[src/rtl/ps2_rx_if.sv]
// PS/2 receiver read-side bus.
// The consumer drives rd_en; the receiver drives data and status.
interface ps2_rx_if;
  logic        rd_en;
  logic [15:0] rd_data;
  logic        rx_valid;
  logic        rx_overflow;
  logic        frame_err;

  modport master (
    output rd_en,
    input  rd_data,
    input  rx_valid,
    input  rx_overflow,
    input  frame_err
  );

  modport slave (
    input  rd_en,
    output rd_data,
    output rx_valid,
    output rx_overflow,
    output frame_err
  );
endinterface

[src/rtl/ps2_rx.sv]
// PS/2 keyboard receiver: sync, frame FSM with timeout,
// odd-parity check and a small received-byte FIFO.
module ps2_rx #(
  parameter int          FIFO_DEPTH = 4,
  parameter logic [15:0] TIMEOUT    = 16'd50000
) (
  input  logic     clk,
  input  logic     rst,
  input  logic     ps2_clk,
  input  logic     ps2_data,
  ps2_rx_if.slave  bus
);

  localparam int AW = (FIFO_DEPTH > 1) ? $clog2(FIFO_DEPTH) : 1;
  localparam logic [AW:0]   FULL_C  = (AW+1)'(FIFO_DEPTH);
  localparam logic [AW:0]   CNT_ONE = (AW+1)'(1);
  localparam logic [AW-1:0] PTR_ONE = (AW)'(1);

  typedef enum logic [1:0] {
    IDLE,
    DATA,
    PARITY,
    STOP
  } state_t;

  logic [1:0]  sc_q, sd_q;
  logic        prev_q;
  logic        fall, dbit;

  state_t      state_q, state_d;
  logic [2:0]  cnt_q, cnt_d;
  logic [7:0]  shift_q, shift_d;
  logic        par_q, par_d;
  logic [15:0] tmo_q, tmo_d;
  logic        err_q, err_d;
  logic        push;

  logic [7:0]    mem [FIFO_DEPTH];
  logic [AW-1:0] wr_ptr_q, wr_ptr_d;
  logic [AW-1:0] rd_ptr_q, rd_ptr_d;
  logic [AW:0]   fcnt_q, fcnt_d;
  logic          ovf_q, ovf_d;
  logic          pop, full, wr_ok, ovf_new;

  assign fall = prev_q & ~sc_q[1];
  assign dbit = sd_q[1];

  // Two-flop synchronizers plus previous-clock flop for edge detect
  always_ff @(posedge clk or posedge rst) begin
    if (rst) begin
      sc_q   <= 2'b11;
      sd_q   <= 2'b11;
      prev_q <= 1'b1;
    end else begin
      sc_q   <= {sc_q[0], ps2_clk};
      sd_q   <= {sd_q[0], ps2_data};
      prev_q <= sc_q[1];
    end
  end

  // Frame FSM state register
  always_ff @(posedge clk or posedge rst) begin
    if (rst) begin
      state_q <= IDLE;
      cnt_q   <= '0;
      shift_q <= '0;
      par_q   <= 1'b0;
      tmo_q   <= '0;
      err_q   <= 1'b0;
    end else begin
      state_q <= state_d;
      cnt_q   <= cnt_d;
      shift_q <= shift_d;
      par_q   <= par_d;
      tmo_q   <= tmo_d;
      err_q   <= err_d;
    end
  end

  // Frame FSM next state; a stalled frame is dropped by the timeout
  always_comb begin
    state_d = state_q;
    cnt_d   = cnt_q;
    shift_d = shift_q;
    par_d   = par_q;
    tmo_d   = tmo_q;
    err_d   = 1'b0;
    push    = 1'b0;
    if (state_q == IDLE || fall) begin
      tmo_d = '0;
    end else begin
      tmo_d = tmo_q + 16'd1;
    end
    case (state_q)
      IDLE: begin
        if (fall && !dbit) begin
          state_d = DATA;
          cnt_d   = '0;
        end
      end
      DATA: begin
        if (fall) begin
          shift_d = {dbit, shift_q[7:1]};
          cnt_d   = cnt_q + 3'd1;
          if (cnt_q == 3'd7) begin
            state_d = PARITY;
          end
        end
      end
      PARITY: begin
        if (fall) begin
          par_d   = ^{shift_q, dbit};
          state_d = STOP;
        end
      end
      STOP: begin
        if (fall) begin
          if (dbit && par_q) begin
            push = 1'b1;
          end else begin
            err_d = 1'b1;
          end
          state_d = IDLE;
        end
      end
      default: state_d = IDLE;
    endcase
    if (state_q != IDLE && !fall &&
        tmo_q == TIMEOUT - 16'd1) begin
      state_d = IDLE;
      cnt_d   = '0;
      tmo_d   = '0;
      err_d   = 1'b1;
    end
  end

  // FIFO bookkeeping: pop first, so a full FIFO can accept a push
  always_comb begin
    pop     = bus.rd_en && (fcnt_q != '0);
    full    = (fcnt_q == FULL_C);
    wr_ok   = push && (!full || pop);
    ovf_new = push && full && !pop;
    wr_ptr_d = wr_ok ? wr_ptr_q + PTR_ONE : wr_ptr_q;
    rd_ptr_d = pop ? rd_ptr_q + PTR_ONE : rd_ptr_q;
    fcnt_d   = fcnt_q;
    if (wr_ok && !pop) begin
      fcnt_d = fcnt_q + CNT_ONE;
    end else if (pop && !wr_ok) begin
      fcnt_d = fcnt_q - CNT_ONE;
    end
    if (ovf_new) begin
      ovf_d = 1'b1;
    end else if (bus.rd_en) begin
      ovf_d = 1'b0;
    end else begin
      ovf_d = ovf_q;
    end
  end

  // FIFO pointer, occupancy and overflow registers
  always_ff @(posedge clk or posedge rst) begin
    if (rst) begin
      wr_ptr_q <= '0;
      rd_ptr_q <= '0;
      fcnt_q   <= '0;
      ovf_q    <= 1'b0;
    end else begin
      wr_ptr_q <= wr_ptr_d;
      rd_ptr_q <= rd_ptr_d;
      fcnt_q   <= fcnt_d;
      ovf_q    <= ovf_d;
    end
  end

  // FIFO storage; contents are only meaningful below the occupancy
  always_ff @(posedge clk) begin
    if (wr_ok) begin
      mem[wr_ptr_q] <= shift_q;
    end
  end

  assign bus.rx_valid    = (fcnt_q != '0);
  assign bus.rd_data     = (fcnt_q != '0) ?
                           {8'h00, mem[rd_ptr_q]} : 16'h0000;
  assign bus.rx_overflow = ovf_q;
  assign bus.frame_err   = err_q;

endmodule

[src/flat_wrapper.sv]
// flat-port wrapper written by rule: the top's interface ports become plain ports
module ps2_rx_flat 
#(
  parameter int          FIFO_DEPTH = 4,
  parameter logic [15:0] TIMEOUT    = 16'd50000
)
  (clk, rst, ps2_clk, ps2_data, bus_rd_en, bus_rd_data, bus_rx_valid, bus_rx_overflow, bus_frame_err);
  ps2_rx_if bus_i ();
  input  logic clk;
  input  logic rst;
  input  logic ps2_clk;
  input  logic ps2_data;
  input wire logic [$bits(bus_i.rd_en)-1:0] bus_rd_en;
  output wire logic [$bits(bus_i.rd_data)-1:0] bus_rd_data;
  output wire logic [$bits(bus_i.rx_valid)-1:0] bus_rx_valid;
  output wire logic [$bits(bus_i.rx_overflow)-1:0] bus_rx_overflow;
  output wire logic [$bits(bus_i.frame_err)-1:0] bus_frame_err;
  assign bus_i.rd_en = bus_rd_en;
  assign bus_rd_data = bus_i.rd_data;
  assign bus_rx_valid = bus_i.rx_valid;
  assign bus_rx_overflow = bus_i.rx_overflow;
  assign bus_frame_err = bus_i.frame_err;
  ps2_rx #(.FIFO_DEPTH(FIFO_DEPTH), .TIMEOUT(TIMEOUT)) u_core (.clk(clk), .rst(rst), .ps2_clk(ps2_clk), .ps2_data(ps2_data), .bus(bus_i));
endmodule
[config.mk]
export PLATFORM = ihp-sg13g2
export DESIGN_NAME = ps2_rx_flat
export DESIGN_NICKNAME = d
export VERILOG_FILES = /design/src/rtl/ps2_rx_if.sv /design/src/rtl/ps2_rx.sv /design/src/flat_wrapper.sv
export SDC_FILE = /design/constraint.sdc
export NUM_CORES = 1
export LEC_CHECK = 0
export BUFFER_PORTS_ARGS = -buffer_cell sg13g2_buf_2
export CORE_ASPECT_RATIO = 2
export CORE_UTILIZATION = 46
export CTS_CLUSTER_SIZE = 8
export DETAILED_ROUTE_END_ITERATION = 10
export HOLD_SLACK_MARGIN = 0.05
export PLACE_DENSITY = 0.65
export SYNTH_ARGS = -nofsm -noshare
export SYNTH_HDL_FRONTEND = slang
export SYNTH_SLANG_ARGS = --single-unit
[constraint.sdc]
create_clock -name clk -period 1.6 [get_ports clk]
set_input_delay 0.32 -clock clk [delete_from_list [all_inputs] [get_ports clk]]
set_output_delay 0.32 -clock clk [all_outputs]
set_load 0.01 [all_outputs]
==> flow_summary_export.csv, run 1 <==
group,metric,value,unit
setup_path,worstReg2RegEnd,"u_core.mem[2][3]$_DFFE_PP_",
pwr,leakagePower,443,nW
die,die_w,119,um
setup_path,crit_required,1280,ps
final_layout,fin_nets,381,
setup_path,crit_fanout,8,
die,fp.dieH,204,um
setup_path,path_class,"flip-flop to output port",
pwr,power.total,6.12,mW
final_layout,insertedDiodeCount,0,
sta,slew_violations,0,
sta,relSlewSlack,0.809,
cts,cts_buffers,17,
pwr,pwr_density_cell,796,nW/um2
yosys,syn_area_per_cell,21.6,um2
cts,cts_num_sinks,76,
sta,fin_skew,2.79,ps
final_layout,fin_util,0.550,
setup_path,r2r_start,"u_core.state_q[0]$_DFFE_PP0P_",
cts,clock_path_buffers,2,
sta,finalCriticalPeriod,1440,ps
grt,grtUsageTotal,0.0586,
grt,gr-total-overflow,0,
setup_path,rrSetupSlack,230,ps
setup_path,crit_path_top_delay_cell,"mux4_1",
sta,max_clock_freq,692,MHz
die,start_util,0.468,
status,outcome,"complete, but fails checks",
setup_path,slowest_delay,250,ps
detailed_routing,post_drt_wl_per_cell,25.3,um
sta,fin_crit_sh,0.903,
grt,grt_pass1_vias,2397,
sta,rsz0062_at_grt,"no",
pwr,vdd_drop_max,5590,uV
yosys,synth_top_area_cell,"dfrbpq_1",
yosys,ys_seq_area_frac,0.570,
detailed_routing,dr_wl_metal3,3270,um
detailed_routing,dr.first_iter.drc_count,67,
detailed_routing,metal4WireLength,73,um
setup_path,cp_cell_sequence,"buf_4, mux4_1, nor2b_1, buf_2",
cts,cts_tree,"done",
detailed_routing,totalWireLength,9550,um
cts,clock_latency,290,ps
yosys,syn_area,6530,um2
detailed_routing,remaining_drc_errors,0,
detailed_routing,drt_pass1_iterations,2,
setup_path,startpoint_type,"flip-flop",
grt,grt_first_pass_wirelength,15400,um
placed_design,hpwlAfterDp,7200,um
sta,setup_tns,0,ps
cts,ctsRootBufferMaster,"buf_8",
cts,cts_setup_buffers,0,
min_path,worstHoldPathType,"input pin to flip-flop",
detailed_routing,vias_per_cell,5.93,
status,failed_checks,"fanout limit",
yosys,synth.area.top_cells,"dfrbpq_1 (57%), mux2_1 (11%), mux4_1 (4.7%)",
detailed_routing,vias,2242,
sta,worst_slack,155,ps
run,max_cap_violations,0,
min_path,worstHoldEndpoint,"u_core.sd_q[0]$_DFF_PP1_",
die,dieArea,24300,um2
placed_design,io_buffers,15,
sta,hold_slack,139,ps
grt,grt_antenna_before_repair,0,
yosys,ys_ff_latch,76,
yosys,synth.distinct_cells,34,
die,fp.coreArea,14000,um2
setup_path,end_kind,"output port",
final_layout,area_growth,17.7,%
sta,hold_viol_final,0,
yosys,synthCells,303,
detailed_routing,antenna_left,0,
min_path,hp-start,"ps2_data",
grt,grt_start_max_net_pins,17,
yosys,yosysWarnings,1,
cts,clk_pin_slew,30,ps
sta,tightestPinTransition,480,ps
final_layout,drive_above_1_share,0.122,
min_path,holdPathStages,2,
die,rows,44,
yosys,synth_top_cell_area_share,0.570,
sta,drv_fanout,1,
placed_design,pre_cts_slack,205,ps
placed_design,gp_congestion,0.467,
die,tap_cells,0,
sta,setup_violations,0,
detailed_routing,wl_metal2,6210,um
setup_path,r2r_cells,5,
cts,htree_levels,4,
die,ios,24,
setup_path,cp.arrival,1120,ps
## flip-flops by register name (all words and copies together), names as in the netlist
register,count
u_core.par_q,1
u_core.shift_q,8
u_core.tmo_q,16
u_core.state_q,2
u_core.sd_q,2
u_core.sc_q,2
u_core.cnt_q,3
u_core.rd_ptr_q,2
u_core.prev_q,1
u_core.bus.frame_err,1
u_core.bus.rx_overflow,1
u_core.fcnt_q,3
u_core.mem,32
u_core.wr_ptr_q,2
## cells in the mapped netlist (all sizes together)
| cell type | instances |
|---|---|
| a22oi | 2 |
| nand2 | 11 |
| xnor2 | 18 |
| nor2b | 10 |
| nor2 | 27 |
| and4 | 1 |
| or2 | 4 |
| xor2 | 9 |
| mux2 | 40 |
| nor4 | 5 |
| nand3 | 13 |
| o21ai | 9 |
| and2 | 1 |
| and3 | 2 |
| mux4 | 8 |
| nor3 | 8 |
| a21o | 2 |
| a221oi | 2 |
| nand2b | 7 |
| a21oi | 5 |
| tiehi | 1 |
| nand4 | 7 |
| buf | 19 |
| inv | 11 |
| dfrbpq | 76 |
| tielo | 1 |
| nand3b | 4 |
## final cells by class
class | count | area, um2
tie cells | 40 | 290
repair buffers | 35 | 305
clock buffers | 17 | 749
flip-flops and latches | 76 | 3720
multi-input cells | 195 | 2540
clock inverters | 4 | 21.8
fillers | 736 | 6280
inverters | 11 | 59.9
## worst max-delay path: cells and delay by family (launching register included)
kind / cells / cell delay [ps]
buffers and inverters: 2 / 280
muxes: 1 / 250
DFF: 1 / 220
and+or+nand+nor: 1 / 80
## worst max-delay path by stage
stage                              startpoint                        endpoint  cells after the start
2_1_floorplan                             rst  u_core.bus.frame_err$_DFF_PP0_                      1
3_3_place_gp                        bus_rd_en      u_core.mem[2][2]$_DFFE_PP_                      5
3_5_place_dp                        bus_rd_en      u_core.mem[2][3]$_DFFE_PP_                      5
4_1_cts        u_core.rd_ptr_q[0]$_DFFE_PP0P_                  bus_rd_data[4]                      4
5_1_grt        u_core.rd_ptr_q[0]$_DFFE_PP0P_                  bus_rd_data[3]                      4
6_report       u_core.rd_ptr_q[0]$_DFFE_PP0P_                  bus_rd_data[4]                      4
## per-stage QoR
step                      cells  cell area (um2)
after floorplan             341             6810
after global placement      357             6910
after detailed placement    357             6910
after CTS                   378             7680
after global routing        378             7690
final                       378             7690
## cell usage in the layout (no fill, tap or decap)
master	n
tiehi	32
and3_1	2
buf_2	20
a21oi_1	5
nand3_1	13
a21o_1	2
or2_1	2
nand3b_1	4
nor2_2	1
xor2_1	9
or2_2	2
nand2b_1	7
and4_1	1
nor2b_1	10
nor2_1	26
xnor2_1	18
dfrbpq_1	76
a22oi_1	2
tielo	8
buf_4	2
a221oi_1	2
inv_1	15
nor3_1	6
nand4_1	7
nand2_1	10
nand2_2	1
buf_16	16
mux4_1	8
nor3_2	2
nor4_1	5
buf_8	1
o21ai_1	9
and2_2	1
mux2_1	40
buf_1	13
## logic make-up after synthesis
kind of cell / Yosys count / share of synthesized area
flip-flops: 76 / 0.570
AO/OA/AOI/OAI: 20 / 0.0311
buffers and inverters: 30 / 0.0389
AND/OR/NAND/NOR: 100 / 0.140
XOR/XNOR: 27 / 0.0600
multiplexers: 48 / 0.158
other: 2 / 0.00222
## per-layer routing
layer,vias up,share of wire,global-route usage
Metal1,1223,-,-
Metal2,1009,0.65,0.167
Metal3,10,0.34,0.0757
Metal4,0,0.0076,0.00151
Metal5,-,0,0
## repair_timing
action	CTS	global route
endpoints found under the setup margin	0	6
hold buffers	0	0
gates resized for setup	0	1
## report_power, final
part / switching (mW) / total (mW) / internal [mW]
registers: 0.229 / 3.16 / 2.93
logic: 0.334 / 0.845 / 0.511
clock network: 0.610 / 2.11 / 1.50
total: 1.17 / 6.12 / 4.94
Note: power is estimated with default switching activity, not from simulation.
==> run 2, diff against run 1 <==
Settings changed: CORE_UTILIZATION 46 to 55, GPL_TIMING_DRIVEN from default to 0, PLACE_DENSITY 0.65 to 0.76.
==> flow_summary_export.csv, run 2 (synthesis results as in run 1) <==
group,metric,value,unit
die,rows,40,
sta,finalCriticalPeriod,1530,ps
detailed_routing,vias,2286,
status,failed_checks,"fanout limit",
sta,relSlewSlack,0.862,
final_layout,drive_above_1_share,0.127,
setup_path,crit_buf_inv,3,
sta,rsz0062_at_grt,"no",
sta,fin_skew,3.29,ps
detailed_routing,post_drt_wl_per_cell,25.4,um
detailed_routing,remaining_drc_errors,0,
cts,clock_path_buffers,2,
final_layout,regArea,3720,um2
run,max_cap_violations,0,
placed_design,hpwlAfterDp,7750,um
min_path,worstHoldPathType,"input pin to flip-flop",
cts,cts_buffers,17,
sta,slew_violations,0,
grt,grt_first_pass_wirelength,16000,um
detailed_routing,totalWireLength,10000,um
cts,htree_levels,4,
final_layout,largest_reg_flops,32,
final_layout,multi_input_area,2540,um2
placed_design,gp_congestion,0.456,
grt,gr-total-overflow,0,
sta,tightestPinTransition,347,ps
setup_path,cp.arrival,1210,ps
setup_path,crit_family,"buffers and inverters",
setup_path,cp_cell_sequence,"buf_1, buf_8, mux4_1, nor2b_1, buf_2",
cts,ctsRootBufferMaster,"buf_8",
detailed_routing,vias_per_cell,5.80,
placed_design,dpl_cell_area,7050,um2
min_path,hp-start,"ps2_data",
sta,setup_violations,0,
final_layout,insertedDiodeCount,0,
final_layout,fin_nets,397,
placed_design,io_buffers,14,
cts,cts_tree,"done",
cts,clock_latency,290,ps
grt,grt_start_max_net_pins,17,
setup_path,rrSetupSlack,130,ps
final_layout,regMostFlops,"u_core.mem",
grt,grt_antenna_before_repair,0,
sta,hold_slack,133,ps
final_layout,fin_cells,394,
min_path,holdPathStages,2,
sta,drv_fanout,1,
final_layout,top_regs,"u_core.mem: 32 flops, u_core.tmo_q: 16 flops, u_core.shift_q: 8 flops",
pwr,pwr_density_cell,786,nW/um2
setup_path,slowest_delay,230,ps
cts,cts_num_sinks,76,
sta,setup_tns,0,ps
final_layout,design_area,7880,um2
final_layout,layout_commonest_cell,"dfrbpq_1",
sta,hold_viol_final,0,
setup_path,crit_required,1280,ps
die,fp.dieH,189,um
final_layout,fill_cells,501,
pwr,vdd_drop_max,6440,uV
min_path,worstHoldEndpoint,"u_core.sd_q[0]$_DFF_PP1_",
grt,grt_pass1_vias,2377,
die,ios,24,
sta,fin_crit_sh,0.957,
setup_path,r2r_cells,9,
setup_path,r2r_start,"u_core.state_q[1]$_DFFE_PP0P_",
die,dieArea,21200,um2
detailed_routing,dr.first_iter.drc_count,143,
cts,clk_pin_slew,30,ps
pwr,leakagePower,295,nW
detailed_routing,antenna_left,0,
die,start_util,0.563,
die,die_w,112,um
final_layout,layout_common_cells,"dfrbpq_1 (76), mux2_1 (40), tiehi (32), nor2_1 (26), buf_1 (25)",
grt,grtUsageTotal,0.0707,
sta,max_clock_freq,653,MHz
setup_path,startpoint_type,"flip-flop",
status,outcome,"complete, but fails checks",
setup_path,worstReg2RegEnd,"u_core.mem[1][3]$_DFFE_PP_",
final_layout,area_growth,20.6,%
setup_path,path_class,"flip-flop to output port",
detailed_routing,drt_pass1_iterations,4,
pwr,power.total,6.19,mW
die,tap_cells,0,
setup_path,end_kind,"output port",
setup_path,crit_fanout,8,
setup_path,critical_path.startpoint,"u_core.rd_ptr_q[0]$_DFFE_PP0P_",
die,fp.coreArea,11600,um2
setup_path,crit_path_top_delay_cell,"mux4_1",
placed_design,placed_cells,371,
==> run 2: what timing repair did <==
| item | CTS | global route |
|---|---|---|
| hold buffers | 0 | 0 |
| hold endpoints to repair | 0 | 0 |
| gates resized for setup | 5 | 2 |
| setup buffers | 0 | 2 |
| endpoints found under the setup margin | 14 | 22 |
| pin swaps | 0 | 3 |
==> run 2: layout make-up <==
cell class                 count  share of cell area
buffer                        19              0.0246
clock buffer                  17              0.0951
clock inverter                 4             0.00276
inverter                      11             0.00760
multi-input combinational    195               0.323
sequential                    76               0.473
tie                           40              0.0369
timing repair buffer          32              0.0378
==> run 2: report_power, final <==
group | internal (mW) | total [mW] | switching (mW)
registers | 2.93 | 3.15 | 0.217
logic | 0.554 | 0.930 | 0.375
clock network | 1.50 | 2.11 | 0.607
total | 4.99 | 6.19 | 1.20
==> run 2: per-layer routing <==
| metal | GRT usage | up-vias | wire length, um |
|---|---|---|---|
| Metal5 | 0 | - | 0 |
| Metal4 | 0.00504 | 0 | 335 |
| Metal3 | 0.0823 | 58 | 3120 |
| Metal2 | 0.210 | 970 | 6560 |
| Metal1 | - | 1258 | - |
==> run 2: worst max-delay path by stage <==
| stage | end | cells past startpoint | slack (ps) |
|---|---|---|---|
| after global placement | u_core.shift_q[7]$_DFFE_PP0P_ | 2 | -40 |
| after detailed placement | u_core.mem[1][6]$_DFFE_PP_ | 8 | -60 |
| after CTS | bus_rd_data[1] | 5 | 10 |
| final | bus_rd_data[1] | 5 | 70 |
| after global routing | bus_rd_data[1] | 5 | 7 |
| after floorplan | u_core.bus.frame_err$_DFF_PP0_ | 1 | 300 |
==> run 2: through the flow <==
stage / util / worst slack [ps]
final: 0.678 / 69.4
after CTS: 0.675 / 9.89
after detailed placement: 0.607 / -55.4
after global placement: 0.597 / -41.6
after global routing: 0.678 / 6.80
after floorplan: - / 304
==> run 3, diff against run 2 <==
Clock period 1.6 ns to 1.9 ns, I/O delays scaled along.
==> flow_summary_export.csv, run 3 (synthesis results as in run 1) <==
group,metric,value,unit
setup_path,r2r_start,"u_core.state_q[1]$_DFFE_PP0P_",
final_layout,insertedDiodeCount,0,
setup_path,worstReg2RegEnd,"u_core.mem[1][3]$_DFFE_PP_",
sta,fin_crit_sh,0.894,
sta,setup_violations,0,
detailed_routing,totalWireLength,10000,um
pwr,switching_share,0.193,
pwr,power.total,5.19,mW
cts,ctsRootBufferMaster,"buf_8",
sta,finalCriticalPeriod,1700,ps
placed_design,gp_congestion,0.456,
pwr,p_comb_frac,0.148,
die,ios,24,
grt,gr-total-overflow,0,
die,rows,40,
cts,cts_buffers,17,
die,dieArea,21200,um2
detailed_routing,post_drt_wl_per_cell,25.6,um
pwr,leakagePower,296,nW
sta,setup_tns,0,ps
detailed_routing,vias,2282,
run,max_cap_violations,0,
grt,grtUsagemetal2,0.210,
placed_design,hpwlAfterDp,7750,um
status,outcome,"complete, but fails checks",
sta,max_clock_freq,589,MHz
grt,use_metal3,0.0827,
grt,grtUsageTotal,0.0707,
final_layout,area_growth,19.8,%
detailed_routing,remaining_drc_errors,0,
grt,grt_first_pass_wirelength,16000,um
pwr,p_int,4.19,mW
pwr,vdd_drop_max,5450,uV
detailed_routing,metal4WireLength,438,um
cts,clk_pin_slew,30,ps
die,fp.dieH,189,um
grt,grt-busiest-layer,"Metal2",
cts,cts-hold-fix-buffers,0,
final_layout,regMostFlops,"u_core.mem",
setup_path,rrSetupSlack,270,ps
cts,cts_tree,"done",
die,start_util,0.563,
placed_design,pre_cts_slack,185,ps
cts,ctsResizeCount,1,
die,tap_cells,0,
final_layout,largest_reg_flops,32,
sta,slew_violations,0,
cts,cts_setup_buffers,0,
grt,use_metal4,0.00504,
setup_path,critical_path.startpoint,"u_core.rd_ptr_q[0]$_DFFE_PP0P_",
detailed_routing,antenna_left,0,
sta,rsz0062_at_grt,"no",
min_path,worstHoldPathType,"input pin to flip-flop",
die,fp.coreArea,11600,um2
sta,hold_viol_final,0,
setup_path,path_class,"flip-flop to output port",
sta,drv_fanout,1,
final_layout,fill_cells,504,
detailed_routing,dr_wl_metal3,3170,um
setup_path,end_kind,"output port",
final_layout,regArea,3720,um2
setup_path,startpoint_type,"flip-flop",
final_layout,drive_above_1_share,0.115,
placed_design,io_buffers,14,
final_layout,fin_util,0.674,
setup_path,crit_fanout,8,
final_layout,multi_input_area,2540,um2
setup_path,crit_end,"bus_rd_data[1]",
cts,clock_path_buffers,2,
pwr,p_seq_frac,0.511,
final_layout,top_regs,"u_core.mem: 32 flops, u_core.tmo_q: 16 flops, u_core.shift_q: 8 flops",
cts,cts_num_sinks,76,
pwr,pwr_density_cell,664,nW/um2
setup_path,r2r_cells,9,
sta,worst_slack,202,ps
sta,tightestPinTransition,458,ps
cts,htree_levels,4,
sta,fin_skew,3.81,ps
sta,relSlewSlack,0.817,
detailed_routing,wl_metal2,6410,um
die,die_w,112,um
detailed_routing,dr.first_iter.drc_count,170,
status,failed_checks,"fanout limit",
cts,clock_latency,290,ps
final_layout,fin_nets,395,
detailed_routing,drt_pass1_iterations,4,
grt,grt_pass1_vias,2384,
grt,grt_antenna_before_repair,0,
final_layout,layout_common_cells,"dfrbpq_1 (76), mux2_1 (40), tiehi (32), buf_1 (28), nor2_1 (26)",
grt,grt_start_max_net_pins,17,
detailed_routing,vias_per_cell,5.82,
setup_path,crit_required,1520,ps
setup_path,cp.arrival,1320,ps
pwr,p_switching,1.00,mW
pwr,clkPwrFrac,0.342,
final_layout,layout_commonest_cell,"dfrbpq_1",
## run 3: final cells by class
cell class                      instances  area share
Clock inverter                          4     0.00278
Clock buffer                           17      0.0958
Sequential cell                        76       0.476
Multi-Input combinational cell        195       0.325
Tie cell                               40      0.0371
Buffer                                 19      0.0248
Timing Repair Buffer                   30      0.0313
Inverter                               11     0.00765
## run 3: routing by layer
metal   part of all wire  vias up
Metal1                 -     1255
Metal2              0.64      975
Metal3              0.32       52
Metal4             0.044        0
Metal5                 0        -
## run 3: power by group through the flow
stage | clock [mW] | combinational, mW | sequential [mW]
after floorplan | 0 | 0.638 | 2.61
after global placement | 0 | 0.723 | 2.66
after detailed placement | 0 | 0.768 | 2.67
after CTS | 1.79 | 0.775 | 2.65
after global routing | 1.86 | 0.834 | 2.68
final | 1.77 | 0.766 | 2.65
## run 3: worst max-delay path, stage by stage (launching register included)
cell and delay (ps):
dfrbpq_1 160, buf_1 160, buf_2 250, mux4_1 280, nor2b_1 80, buf_2 90
## run 3: worst min-delay path by stage
stage                                   startpoint                  endpoint  cells past startpoint
final                                     ps2_data  u_core.sd_q[0]$_DFF_PP1_                      2
after detailed placement  u_core.sc_q[0]$_DFF_PP1_  u_core.sc_q[1]$_DFF_PP1_                      0
after floorplan           u_core.sc_q[0]$_DFF_PP1_  u_core.sc_q[1]$_DFF_PP1_                      0
after global routing                      ps2_data  u_core.sd_q[0]$_DFF_PP1_                      2
after CTS                                 ps2_data  u_core.sd_q[0]$_DFF_PP1_                      2
after global placement    u_core.sc_q[0]$_DFF_PP1_  u_core.sc_q[1]$_DFF_PP1_                      0
## run 3: metrics by stage
| step | area (um2) | std cells | hold slack, ps |
|---|---|---|---|
| after detailed placement | 7050 | 371 | 186 |
| after global routing | 7820 | 392 | 180 |
| final | 7820 | 392 | 193 |
| after floorplan | 6810 | 341 | 184 |
| after CTS | 7820 | 392 | 181 |
| after global placement | 6930 | 355 | 186 |
